[config.mk]
export PLATFORM = asap7
export DESIGN_NAME = cmd_queue
export DESIGN_NICKNAME = d
export VERILOG_FILES = /design/src/rtl/cmd_queue.sv
export SDC_FILE = /design/constraint.sdc
export NUM_CORES = 1
export LEC_CHECK = 0
export BUFFER_PORTS_ARGS = -buffer_cell BUFx2_ASAP7_75t_R
export CAP_MARGIN = 40
export CORE_UTILIZATION = 50
export CORNER = BC
export DETAILED_ROUTE_END_ITERATION = 12
export GPL_ROUTABILITY_DRIVEN = 0
export PLACE_DENSITY_LB_ADDON = 0.3
export SETUP_SLACK_MARGIN = 40.0
export SYNTH_ARGS = -nofsm -noshare
export SYNTH_HDL_FRONTEND = slang
export SYNTH_SLANG_ARGS = --single-unit
[constraint.sdc]
# times in ps, capacitances in fF
create_clock -name clk -period 301 [get_ports clk]
set_input_delay 30.1 -clock clk [delete_from_list [all_inputs] [get_ports clk]]
set_output_delay 30.1 -clock clk [all_outputs]
set_load 5 [all_outputs]
[src/rtl/cmd_queue.sv]
// Command queue between the ROM fetch sequencer and the execute stage.
// Optional overflow reporting (ovf, drop_cnt) is enabled by defining CMD_QUEUE_OVF_EN.
module cmd_queue #(
  parameter int DATA_W      = 14,
  parameter int ADDR_W      = 12,
  parameter int OPC_W       = 4,
  parameter int DEPTH       = 8,
  parameter int PTR_W       = 3,
  parameter int PAUSE_SLACK = 3
) (
  input  logic                    clk,
  input  logic                    reset,
  input  logic                    cmd_write,
  input  logic [ADDR_W-1:0]       addr_in,
  input  logic [DATA_W-1:0]       rom_data,
  input  logic                    flush,
  output logic                    pause_read,
  output logic                    out_valid,
  input  logic                    out_ready,
  output logic [OPC_W-1:0]        out_opcode,
  output logic [DATA_W-OPC_W-1:0] out_operand,
  output logic [ADDR_W-1:0]       out_addr,
  output logic [PTR_W:0]          level
`ifdef CMD_QUEUE_OVF_EN
  ,
  output logic                    ovf,
  output logic [7:0]              drop_cnt
`endif
);

  localparam int ENT_W = DATA_W + ADDR_W;
  localparam logic [PTR_W:0]   C_FULL     = (PTR_W+1)'(DEPTH);
  localparam logic [PTR_W+1:0] C_PAUSE_TH = (PTR_W+2)'(DEPTH - PAUSE_SLACK);

  function automatic logic [PTR_W-1:0] ptr_inc(input logic [PTR_W-1:0] p);
    return p + {{(PTR_W-1){1'b0}}, 1'b1};
  endfunction

  logic [ENT_W-1:0]  r_mem [DEPTH];
  logic [PTR_W-1:0]  r_wr_ptr;
  logic [PTR_W-1:0]  r_rd_ptr;
  logic [PTR_W:0]    r_level;
  logic              r_cap_valid;
  logic [ADDR_W-1:0] r_cap_addr;

  logic              w_full;
  logic              w_valid;
  logic              w_pop;
  logic              w_push;
  logic              w_drop;
  logic [PTR_W+1:0]  w_occ;
  logic [ENT_W-1:0]  w_head;

  // Handshake decode; flush cancels both a pop and the pending capture push.
  always_comb begin
    w_full  = (r_level == C_FULL);
    w_valid = (r_level != {(PTR_W+1){1'b0}});
    w_pop   = 1'b0;
    w_push  = 1'b0;
    w_drop  = 1'b0;
    if (flush) begin
      w_pop  = 1'b0;
      w_push = 1'b0;
      w_drop = 1'b0;
    end else begin
      w_pop  = w_valid & out_ready;
      w_push = r_cap_valid & (~w_full | w_pop);
      w_drop = r_cap_valid & w_full & ~w_pop;
    end
  end

  // Capture stage: remembers the fetch address until its ROM data returns.
  always_ff @(posedge clk) begin
    if (reset) begin
      r_cap_valid <= 1'b0;
      r_cap_addr  <= {ADDR_W{1'b0}};
    end else if (flush) begin
      r_cap_valid <= 1'b0;
    end else begin
      r_cap_valid <= cmd_write;
      if (cmd_write) begin
        r_cap_addr <= addr_in;
      end
    end
  end

  // Pointers and occupancy.
  always_ff @(posedge clk) begin
    if (reset || flush) begin
      r_wr_ptr <= {PTR_W{1'b0}};
      r_rd_ptr <= {PTR_W{1'b0}};
      r_level  <= {(PTR_W+1){1'b0}};
    end else begin
      if (w_push) begin
        r_wr_ptr <= ptr_inc(r_wr_ptr);
      end
      if (w_pop) begin
        r_rd_ptr <= ptr_inc(r_rd_ptr);
      end
      case ({w_push, w_pop})
        2'b10:   r_level <= r_level + {{PTR_W{1'b0}}, 1'b1};
        2'b01:   r_level <= r_level - {{PTR_W{1'b0}}, 1'b1};
        default: r_level <= r_level;
      endcase
    end
  end

  // Storage array; contents need no reset.
  always_ff @(posedge clk) begin
    if (w_push && !reset) begin
      r_mem[r_wr_ptr] <= {rom_data, r_cap_addr};
    end
  end

`ifdef CMD_QUEUE_OVF_EN
  logic       r_ovf;
  logic [7:0] r_drop_cnt;

  // Sticky overflow flag and saturating drop counter; only reset clears them.
  always_ff @(posedge clk) begin
    if (reset) begin
      r_ovf      <= 1'b0;
      r_drop_cnt <= 8'd0;
    end else if (w_drop) begin
      r_ovf <= 1'b1;
      if (r_drop_cnt != 8'hFF) begin
        r_drop_cnt <= r_drop_cnt + 8'd1;
      end
    end
  end

  assign ovf      = r_ovf;
  assign drop_cnt = r_drop_cnt;
`endif

  // Counting the capture slot keeps room for fetches already issued.
  assign w_occ       = {1'b0, r_level} + {{(PTR_W+1){1'b0}}, r_cap_valid};
  assign pause_read  = (w_occ >= C_PAUSE_TH);

  assign w_head      = r_mem[r_rd_ptr];
  assign out_valid   = w_valid;
  assign out_opcode  = w_head[ENT_W-1 -: OPC_W];
  assign out_operand = w_head[ADDR_W +: (DATA_W-OPC_W)];
  assign out_addr    = w_head[ADDR_W-1:0];
  assign level       = r_level;

endmodule

Yosys cells after proc, flatten, opt, wreduce, memory -nomap -nowiden
Memory sizes are Yosys's and may differ from the RTL's. A register that Yosys moved wholly into a read port is not among the register bits. Index checks and enable logic that the tools add are counted. Widths: inputs -> output; s select.

Memories kept: 1. Output and inout port bits: 32. Input port bits: 31. Register bits: 23. RAM bits: 208. Logic and storage cells: 34.

Multiplexer cells: 7. Add/sub/neg operators: 5. Bitwise gates (word level): 5. $lt $le $gt $ge: 1. Reduce and logical (&&, ||, !) cells: 7. Equality and inequality tests: 3.

Memories: r_mem (depth 8, bits a word 26, read ports 1, clocked after memory_dff 1, write ports 1, line 39) `logic [ENT_W-1:0] r_mem [DEPTH];`.

Operators with widths (number): $pmux 4 s2 (1); $add 3x1->3 const B (2); $mux 3 (2); $add 4x1->5 (1); $ge 5x3->1 const B (1); $add 4x1->4 const B (1); $eq 4x4->1 const B (1); $mux 1 (4); $reduce_bool 4->1 (1); $sub 4x1->4 const B (1); $and 1x1->1 (2); $eq 2x1->1 const B (1); $eq 2x2->1 const B (1); $not 1->1 (2); $reduce_and 2->1 (1); $reduce_bool 2->1 (1); $reduce_or 2->1 (1); $logic_and 1x1->1 (1); $logic_not 1->1 (1); $logic_or 1x1->1 (1); $or 1x1->1 (1).

Logic depth before layout (Yosys ltp)
Gate-level depths: netlist of run 1.

Word-level depth: 8. Gate-level depth with buffers: 9. Depth with buffers taken out: 8.

Worst setup path after synthesis of run 1
OpenSTA, ideal clock, no wires.

Path type: reg2reg. From: register r_level[0], in the netlist level[0]. To: register r_level[2], in the netlist level[2]. Stages on the path, launching flop included: 9. Buffers on the path: 0. Period minus slack after synthesis: 241.0 ps. Arrival time: 225.8 ps. Data required time: 285.8 ps. Setup slack: 60.0 ps. Setup time: 15.2 ps. Cells stage by stage: DFFHQNx1 AND4x1 OR3x1 INVx1 FAx1 INVx1 OR5x1 AND5x1 AO31x2.

Longest elaborated chain between the ends: 7. Elaborated cells on any way between the ends: 14. Those cells by class: add/sub (2); eq/ne (3); mux (3); bitwise (4); reduce/logical (2).

Ends and longest elaborated chain: from (decl) (line 42) `logic [PTR_W:0] r_level;`; from (signal assigned) (line 92) `r_level <= {(PTR_W+1){1'b0}};`; from (signal assigned) (line 101) `2'b10: r_level <= r_level + {{PTR_W{1'b0}}, 1'b1};`; from (signal assigned) (line 102) `2'b01: r_level <= r_level - {{PTR_W{1'b0}}, 1'b1};`; $reduce_bool 4->1 / $eq 4x4->1 (equally long branches) (line 57, 56); $and 1x1->1 / $not 1->1 (equally long branches) (line 66, 67); $or 1x1->1 (line 67) `w_push = r_cap_valid & (~w_full | w_pop);`; $and 1x1->1 (line 67); $mux 1 (line 61) `if (flush) begin`; $eq 2x1->1 / $eq 2x2->1 (equally long branches) (line 100) `case ({w_push, w_pop})`; $pmux 4 s2 / $reduce_bool 2->1 (equally long branches).

Several ways; a longest one is shown, not always the timed one. A chain may end at the register's enable or synchronous reset.

==> results.toml, run 1 <==
[status]
outcome = "finished clean"

[sta]
setup_viol = 0
min_period_ps = 288
finalHoldViolCount = 0
worst_pin_slew_ps = 148
setup_tns_ps = 0
max_slew_margin = 0.539
drv_slew = 0
fin_ws_ps = 13.4
fin_crit_sh = 0.956
skew_ps = 5.23
hold-worst-slack_ps = 2.34
fmax_mhz = 3480
rsz0062_at_grt = "true"

[power_and_ir_drop]
power_density_nw_per_um2 = 14700
p_int_mw = 2.09
ir_drop_mv = 3.99
p_seq_frac = 0.468
clockPowerShare = 0.387
switchingPower_mw = 0.644
p_sw_frac = 0.235
pwr-share-comb = 0.145
total_leakage_power_nw = 141

[layout]
area_growth_pct = 13.8
drive_above_1_share = 0.274
final_cells = 1575
antenna_cells = 0
layout_common_cells = "DFFHQNx1, AND3x1, INVx1"
fillers = 1613
mostFrequentLayoutCell = "DFFHQNx1"
final_nets = 1456

[die]
coreArea_um2 = 321
die_x_um = 20.1
fp.dieArea_um2 = 403
top_level_ports = 63
fp-row-count = 66
initial_utilization = 0.508
die_y_um = 20.1

[global_routing]
track_usage = 0.107
m4_usage = 0.0224
grt_pass1_vias = 10912
grtUsagem3 = 0.220
overflow = 0
top_usage_layer = "M2"
grtUsagem2 = 0.259
grt_pass1_wl_mm = 5.67
grt_max_degree = 107

[worst_setup_path]
r2r_setup_slack_ps = 48
path_buf_inv = 3
crit_top_cell = "BUFx6f"
path_class = "flip-flop to output port"
path_max_fanout = 30
ff2ff_path_depth = 8
crit_slowest_cell = "DFFHQNx2"
cp.depth = 7
path_cells = "BUFx6f -> BUFx24 -> NAND2x1 -> OA211x2 -> AO21x1 -> OA21x2 -> BUFx6f"
startpoint_type = "flip-flop"
worstSetupEndpointType = "output port"
rr_endpoint = "level[2]$_SDFFE_PP0P_"
cp_top_family = "compound AO/OA/AOI/OAI gates"
worstPathRequired_ps = 271
worst-endpoint-arrival_ps = 258
slowest_delay_ps = 41
crit_path_end = "out_addr[4]"
r2r-start = "level[3]$_SDFFE_PP0P_"

[synthesis]
yosysUniqueCellTypes = 29
synth_top_cell_by_area = "DFFHQNx1"
syn-num-nets = 1370
synth_area_um2 = 163
ys_seq_area_frac = 0.418
synth_top_cells_by_area = "DFFHQNx1, AND3x1, AO21x1"
syn_inst = 1338
ys_seq_elements = 234
ys_warn_count = 1
synth_top_cell_area_share = 0.418
synth.avg_cell_area_um2 = 0.122

[hold_path]
hold_path.class = "input port to flip-flop"

[cts]
clk_pin_slew_ps = 12
clock_latency_ps = 75
root_buffer = "BUFx4"
cts_tree = "done"
cts_buffer_depth = 3
cts-buffers-inserted = 28
htree_levels = 1
cts.sinks = 234

[routing]
dr.pass1.iters = 4
num_vias = 12082
wirelength_mm = 3.65
final_antenna_net_count = 0
viasPerCell = 7.67
drt-initial-drc-count = 330
route.detailed.drc = 0
wire_per_inst_um = 2.32

[placed_design]
dp.cells = 1432
dp_slack_ps = 46.4
dp_hpwl_mm = 2.08
port_buffers = 62

[job]
cap_violations = 0
==> layout make-up <==
cell class                      instances  area [µm²]  area share
Tap cell                              132        3.85      0.0207
Multi-Input combinational cell        800        77.6       0.417
Inverter                              167        7.46      0.0401
Clock buffer                           48        7.46      0.0401
Sequential cell                       234        68.3       0.367
Clock inverter                          1      0.0729    0.000392
Timing Repair Buffer                  193        21.3       0.114
==> logic make-up (layout without fill, tap and decap cells) <==
kind of cell	Yosys count	in the layout	share of synthesized area
simple gates	410	410	0.223
fa+ha+maj	1	1	0.00125
xor+xnor	3	3	0.00294
flops	234	234	0.418
buf+inv	304	409	0.108
compound gates	386	386	0.247
==> registers in the layout, summed over array words and instances (netlist names), named ones only <==
signal / flops
r_cap_valid: 1
r_rd_ptr: 3
r_mem: 208
level: 4
r_cap_addr: 12
r_wr_ptr: 3
==> layer usage <==
metal / share of wire / wire length, µm / vias to the layer above
M1: - / - / 4667
M2: 0.38 / 1380 / 6571
M3: 0.49 / 1790 / 765
M4: 0.11 / 403 / 79
M5: 0.020 / 74 / 0
M6: 0 / 0 / 0
M7: 0 / 0 / -
==> tightest hold or removal path, stage by stage <==
cell and delay, ps:
BUFx2 10, BUFx2 13, BUFx2 12, AND3x1 11, BUFx2 12
==> cell usage after synthesis <==
master and instances:
AO21x1 156, OR4x1 6, NOR2x1 18, OR5x1 4
OR2x2 15, BUFx6f 2, AND5x1 2, AOI211x1 2
BUFx3 13, OAI21x1 13, AO31x2 1, INVx1 167
DFFHQNx1 234, AND3x1 222, AND2x2 6, OR3x1 31
OA21x2 26, BUFx2 120, NAND2x1 99, FAx1 1
OA211x2 91, XOR2x2 1, XNOR2x2 2, AND4x1 2
AOI21x1 96, NAND3x1 1, BUFx4f 2, NAND2x2 4
AO32x1 1
==> power groups by stage <==
| stage | clock (mW) | sequential (mW) | combinational (mW) |
|---|---|---|---|
| after floorplan | 0 | 1.30 | 0.277 |
| after global placement | 0 | 1.32 | 0.321 |
| after detailed placement | 0 | 1.32 | 0.322 |
| after CTS | 1.06 | 1.28 | 0.389 |
| after global routing | 1.10 | 1.28 | 0.410 |
| final | 1.06 | 1.28 | 0.396 |
==> timing repair <==
| item | 4_1_cts | 5_1_grt |
|---|---|---|
| resized for setup | 117 | 18 |
| cloned | 15 | 1 |
| setup endpoints to repair | 26 | 88 |
| pin swaps | 18 | 7 |
| hold buffers | 70 | 0 |
| endpoints found under the hold margin | 133 | 0 |
| setup buffers | 5 | 3 |
==> worst min path at each step <==
stage | start | end | depth (start not counted)
final | cmd_write | r_cap_valid$_SDFF_PP0_ | 5
after global routing | cmd_write | r_cap_valid$_SDFF_PP0_ | 5
after CTS | cmd_write | r_cap_valid$_SDFF_PP0_ | 5
after detailed placement | r_mem[6][10]$_DFFE_PP_ | r_mem[6][10]$_DFFE_PP_ | 1
after global placement | r_mem[6][8]$_DFFE_PP_ | r_mem[6][8]$_DFFE_PP_ | 1
after floorplan | cmd_write | r_cap_valid$_SDFF_PP0_ | 1
==> through the flow <==
| step | utilization | total power, mW | cell area, µm² |
|---|---|---|---|
| detailed placement | 0.516 | 1.64 | 166 |
| global route | 0.579 | 2.79 | 186 |
| global placement | 0.516 | 1.64 | 166 |
| floorplan | - | 1.58 | 163 |
| finish | 0.579 | 2.74 | 186 |
| CTS | 0.575 | 2.73 | 185 |
Power figures use the tool's default switching activity.
==> inputs of run 2 (changes only) <==
--- a/config.mk
+++ b/config.mk
@@ -12,7 +12,9 @@
 export DETAILED_ROUTE_END_ITERATION = 12
 export GPL_ROUTABILITY_DRIVEN = 0
 export PLACE_DENSITY_LB_ADDON = 0.3
+export RECOVER_POWER = 25
 export SETUP_SLACK_MARGIN = 40.0
+export SLEW_MARGIN = 20
 export SYNTH_ARGS = -nofsm -noshare
 export SYNTH_HDL_FRONTEND = slang
 export SYNTH_SLANG_ARGS = --single-unit
==> run 2 against run 1 <==
  * Combinational power about the same
  * Register-to-register slack got worse by 33 ps
  * Sequential share of layout area grew 0.098 points
  * Non-clock buffer count unchanged
  * First-iteration DRC count grew 8.5%
  * Utilization down 0.15 points
  * Die area stayed put
  * Cell count is the same
  * Largest cell class unchanged
==> results.toml, run 2 (same netlist as run 1, synthesis figures left out) <==
[layout]
antenna_cells = 0
fillers = 1615
largest_register_ffs = 208
utilization = 0.577
final_cells = 1575
drive_above_1_share = 0.273
largest-register = "r_mem"
mostFrequentLayoutCell = "DFFHQNx1"
layout_common_cells = "DFFHQNx1, AND3x1, INVx1"
final_nets = 1456
area_growth_pct = 13.5
postLayoutCellArea_um2 = 185

[worst_setup_path]
path_max_fanout = 30
worst-endpoint-arrival_ps = 257
ff2ff_path_depth = 6
path_class = "flip-flop to output port"
startpoint_type = "flip-flop"
worstSetupEndpointType = "output port"
worstPathRequired_ps = 271

[cts]
cts_buffer_depth = 3
htree_levels = 1
clock_latency_ps = 75
root_buffer = "BUFx4"
cts_tree = "done"
clk_pin_slew_ps = 13
cts.sinks = 234
cts-buffers-inserted = 28

[routing]
viasPerCell = 7.64
route.detailed.drc = 0
wl_m4_um = 403
dr.pass1.iters = 4
drt-m2-wl_mm = 1.38
num_vias = 12040
m3_length_mm = 1.79
wire_per_inst_um = 2.32
wirelength_mm = 3.65
drt-initial-drc-count = 358
final_antenna_net_count = 0

[placed_design]
dp_slack_ps = 46.4
place_area_um2 = 166
dp_hpwl_mm = 2.08
dp.cells = 1432
port_buffers = 62

[sta]
setup_viol = 0
drv_slew = 0
setup_tns_ps = 0
min_period_ps = 287
skew_ps = 5.41
worst_pin_slew_ps = 162
fmax_mhz = 3480
rsz0062_at_grt = "true"
fin_ws_ps = 13.7
finalHoldViolCount = 0
fin_crit_sh = 0.955
max_slew_margin = 0.494
hold-worst-slack_ps = 1.90

[hold_path]
hold_depth = 5
hold_path.class = "input port to flip-flop"

[global_routing]
track_usage = 0.107
overflow = 0
grt_max_degree = 107
grt_pass1_vias = 10912
grt_pass1_wl_mm = 5.67

[power_and_ir_drop]
power_density_nw_per_um2 = 14800
total_leakage_power_nw = 140
power_mw = 2.74
ir_drop_mv = 3.99

[die]
initial_utilization = 0.508
die_x_um = 20.1
fp-row-count = 66
die_y_um = 20.1
coreArea_um2 = 321
top_level_ports = 63
fp.dieArea_um2 = 403

[job]
cap_violations = 0

[status]
outcome = "finished clean"
-- run 2: path summary, 6_finish.rpt --
path	slack, ps	end	from
setup / recovery	14	out_addr[4]	flip-flop
hold / removal	2	r_cap_valid$_SDFF_PP0_	cmd_write
setup reg to reg	16	r_mem[6][1]$_DFFE_PP_	level[2]$_SDFFE_PP0P_
hold reg to reg	36	r_mem[6][10]$_DFFE_PP_	r_mem[6][10]$_DFFE_PP_
-- run 2: cell type report --
| class | instances | area, µm² | area share |
|---|---|---|---|
| multi-input cells | 800 | 77.5 | 0.418 |
| flip-flops and latches | 234 | 68.3 | 0.368 |
| repair buffers | 193 | 20.8 | 0.112 |
| clock buffers | 48 | 7.46 | 0.0403 |
| inverters | 167 | 7.46 | 0.0403 |
| well taps | 132 | 3.85 | 0.0208 |
| clock inverters | 1 | 0.0729 | 0.000393 |
-- run 2: layer usage --
metal,up-vias,share of wire,GRT usage
M1,4667,-,-
M2,6545,0.38,0.259
M3,754,0.49,0.220
M4,74,0.11,0.0224
M5,0,0.020,0.0179
M6,0,0,0
M7,-,0,0
-- run 2: where the power goes --
| group | internal (mW) | switching, mW |
|---|---|---|
| Sequential | 1.24 | 0.0428 |
| Clock | 0.626 | 0.433 |
| Combinational | 0.227 | 0.169 |
| Total | 2.09 | 0.644 |
-- run 2: repair_timing --
item                                   in CTS  in global routing
setup endpoints to repair                  26                 88
setup buffers                               5                  3
resized for setup                         117                 18
gates cloned                               15                  1
endpoints found under the hold margin     133                  0
pin swaps                                  18                  7
hold buffers                               70                  0
-- run 2: worst max-delay path, cell delays in order (launching register included) --
cell	delay [ps]
DFFHQNx2	41
BUFx6f	19
BUFx24	22
NAND2x1	8
OA211x2	27
AO21x1	19
OA21x2	19
BUFx6f	14
==> inputs of run 3 (changes only) <==
--- a/config.mk
+++ b/config.mk
@@ -9,6 +9,7 @@
 export CAP_MARGIN = 40
 export CORE_UTILIZATION = 50
 export CORNER = BC
+export CTS_BUF_LIST = BUFx8_ASAP7_75t_R BUFx16f_ASAP7_75t_R
 export DETAILED_ROUTE_END_ITERATION = 12
 export GPL_ROUTABILITY_DRIVEN = 0
 export PLACE_DENSITY_LB_ADDON = 0.3
==> run 3 against run 2 <==
  * The flow now finishes with violations (negative setup slack)
  * Total power down 4.1%
  * Hold slack better by 0.80 ps
  * Clock skew down 0.38 ps
  * Utilization down 0.80 points
  * Clock power down 9%
  * First-iteration DRC count down 3.1%
  * Worst setup slack worse by 27 ps
  * Wire length up 0.63%
  * Sequential cell count unchanged
  * Sequential power about the same
  * Critical endpoint is now r_mem[3][5]$_DFFE_PP_
  * Largest power group unchanged
==> results.toml, run 3 (same netlist as run 1, synthesis figures left out) <==
[global_routing]
grt_max_degree = 107
grt_pass1_wl_mm = 5.63
overflow = 0
track_usage = 0.107
grt_pass1_vias = 10808

[sta]
worst_pin_slew_ps = 239
fin_crit_sh = 1.04
drv_slew = 0
rsz0062_at_grt = "true"
fmax_mhz = 3180
setup_tns_ps = -299
fin_ws_ps = -13.5
max_slew_margin = 0.254
setup_viol = 31
skew_ps = 5.04
min_period_ps = 314
finalHoldViolCount = 0

[routing]
m3_length_mm = 1.80
route.detailed.drc = 0
drt-m2-wl_mm = 1.39
drt-initial-drc-count = 347
wirelength_mm = 3.67
num_vias = 11945
viasPerCell = 7.71
final_antenna_net_count = 0
wire_per_inst_um = 2.37
dr.pass1.iters = 4
wl_m4_um = 407

[cts]
cts_tree = "done"
cts_buffer_depth = 3
cts.sinks = 234
cts-buffers-inserted = 28
clock_latency_ps = 64
root_buffer = "BUFx8"
clk_pin_slew_ps = 11
htree_levels = 1

[die]
top_level_ports = 63
die_x_um = 20.1
initial_utilization = 0.508
fp-row-count = 66
fp.dieArea_um2 = 403
die_y_um = 20.1
coreArea_um2 = 321

[power_and_ir_drop]
ir_drop_mv = 4.21
power_density_nw_per_um2 = 14300
total_leakage_power_nw = 139
power_mw = 2.62

[placed_design]
port_buffers = 62
dp_hpwl_mm = 2.08
dp_slack_ps = 46.4
place_area_um2 = 166

[worst_setup_path]
crit_slowest_cell = "DFFHQNx1"
path_class = "flip-flop to flip-flop"
crit_top_cell = "AND3x1"
slowest_delay_ps = 55
worstPathRequired_ps = 352
startpoint_type = "flip-flop"
worst-endpoint-arrival_ps = 366
worstSetupEndpointType = "flip-flop"
path_cells = "AND3x1 -> AOI211x1 -> BUFx2 -> BUFx4 -> AND3x1 -> AOI21x1"
path_max_fanout = 106

[layout]
final_nets = 1430
drive_above_1_share = 0.258
area_growth_pct = 11.9
antenna_cells = 0
layout_common_cells = "DFFHQNx1, AND3x1, INVx1"
largest_register_ffs = 208
regArea_um2 = 68.3
fillers = 1612
mostFrequentLayoutCell = "DFFHQNx1"
largest-register = "r_mem"
multi_input_area_um2 = 77.8
postLayoutCellArea_um2 = 183

[status]
outcome = "complete, but fails checks"
failed_checks = "negative setup slack"

[job]
cap_violations = 0

[hold_path]
hold_path.class = "input port to flip-flop"
[run 3: changes by cell type in the layout (fill, tap and decap cells not counted), sizes merged]
| cell | before | now |
|---|---|---|
| BUF | 241 | 202 |
| INV | 168 | 181 |
[run 3: area by class of cell]
class	count	share of cell area
flip-flops and latches	234	0.373
inverters	167	0.0408
clock buffers	35	0.0335
repair buffers	167	0.102
multi-input cells	800	0.426
well taps	132	0.0210
clock inverters	14	0.00399
[run 3: path summary, 6_finish.rpt]
| path | start | endpoint | slack (ps) | cells past startpoint |
|---|---|---|---|---|
| setup / recovery | level[2]$_SDFFE_PP0P_ | r_mem[3][5]$_DFFE_PP_ | -13 | 6 |
| setup reg to reg | level[2]$_SDFFE_PP0P_ | r_mem[3][5]$_DFFE_PP_ | -13 | 6 |
| hold / removal | cmd_write | r_cap_valid$_SDFF_PP0_ | 3 | 4 |
| hold reg to reg | r_mem[6][7]$_DFFE_PP_ | r_mem[6][7]$_DFFE_PP_ | 36 | 1 |
[run 3: what timing repair did]
item	CTS	global route
setup endpoints to repair	26	69
cloned	14	3
hold buffers	40	0
setup buffers	8	3
pin swaps	1	11
endpoints found under the hold margin	125	0
gates resized for setup	91	28
[run 3: stage by stage]
stage,hold WS (ps),util,cells
CTS,0.469,0.564,1543
finish,2.70,0.569,1549
floorplan,30.7,-,1338
global route,1.04,0.569,1549
detailed placement,35.9,0.516,1432
global placement,35.5,0.516,1432
[run 3: power by group]
| group | internal, mW | total, mW | switching, mW |
|---|---|---|---|
| clock network | 0.534 | 0.967 | 0.433 |
| registers | 1.24 | 1.28 | 0.0438 |
| logic | 0.210 | 0.374 | 0.164 |
[run 3: critical path, delay by kind of cell (launching register included)]
family	cells	cell delay, ps
simple gates	2	80
compound gates	2	32
buf+inv	2	72
flops	1	55
[run 3: metal layers]
| layer | vias up | part of all wire | track usage |
|---|---|---|---|
| M7 | - | 0 | 0 |
| M6 | 0 | 0 | 0 |
| M5 | 0 | 0.020 | 0.0174 |
| M4 | 80 | 0.11 | 0.0230 |
| M3 | 755 | 0.49 | 0.220 |
| M2 | 6495 | 0.38 | 0.257 |
| M1 | 4615 | - | - |
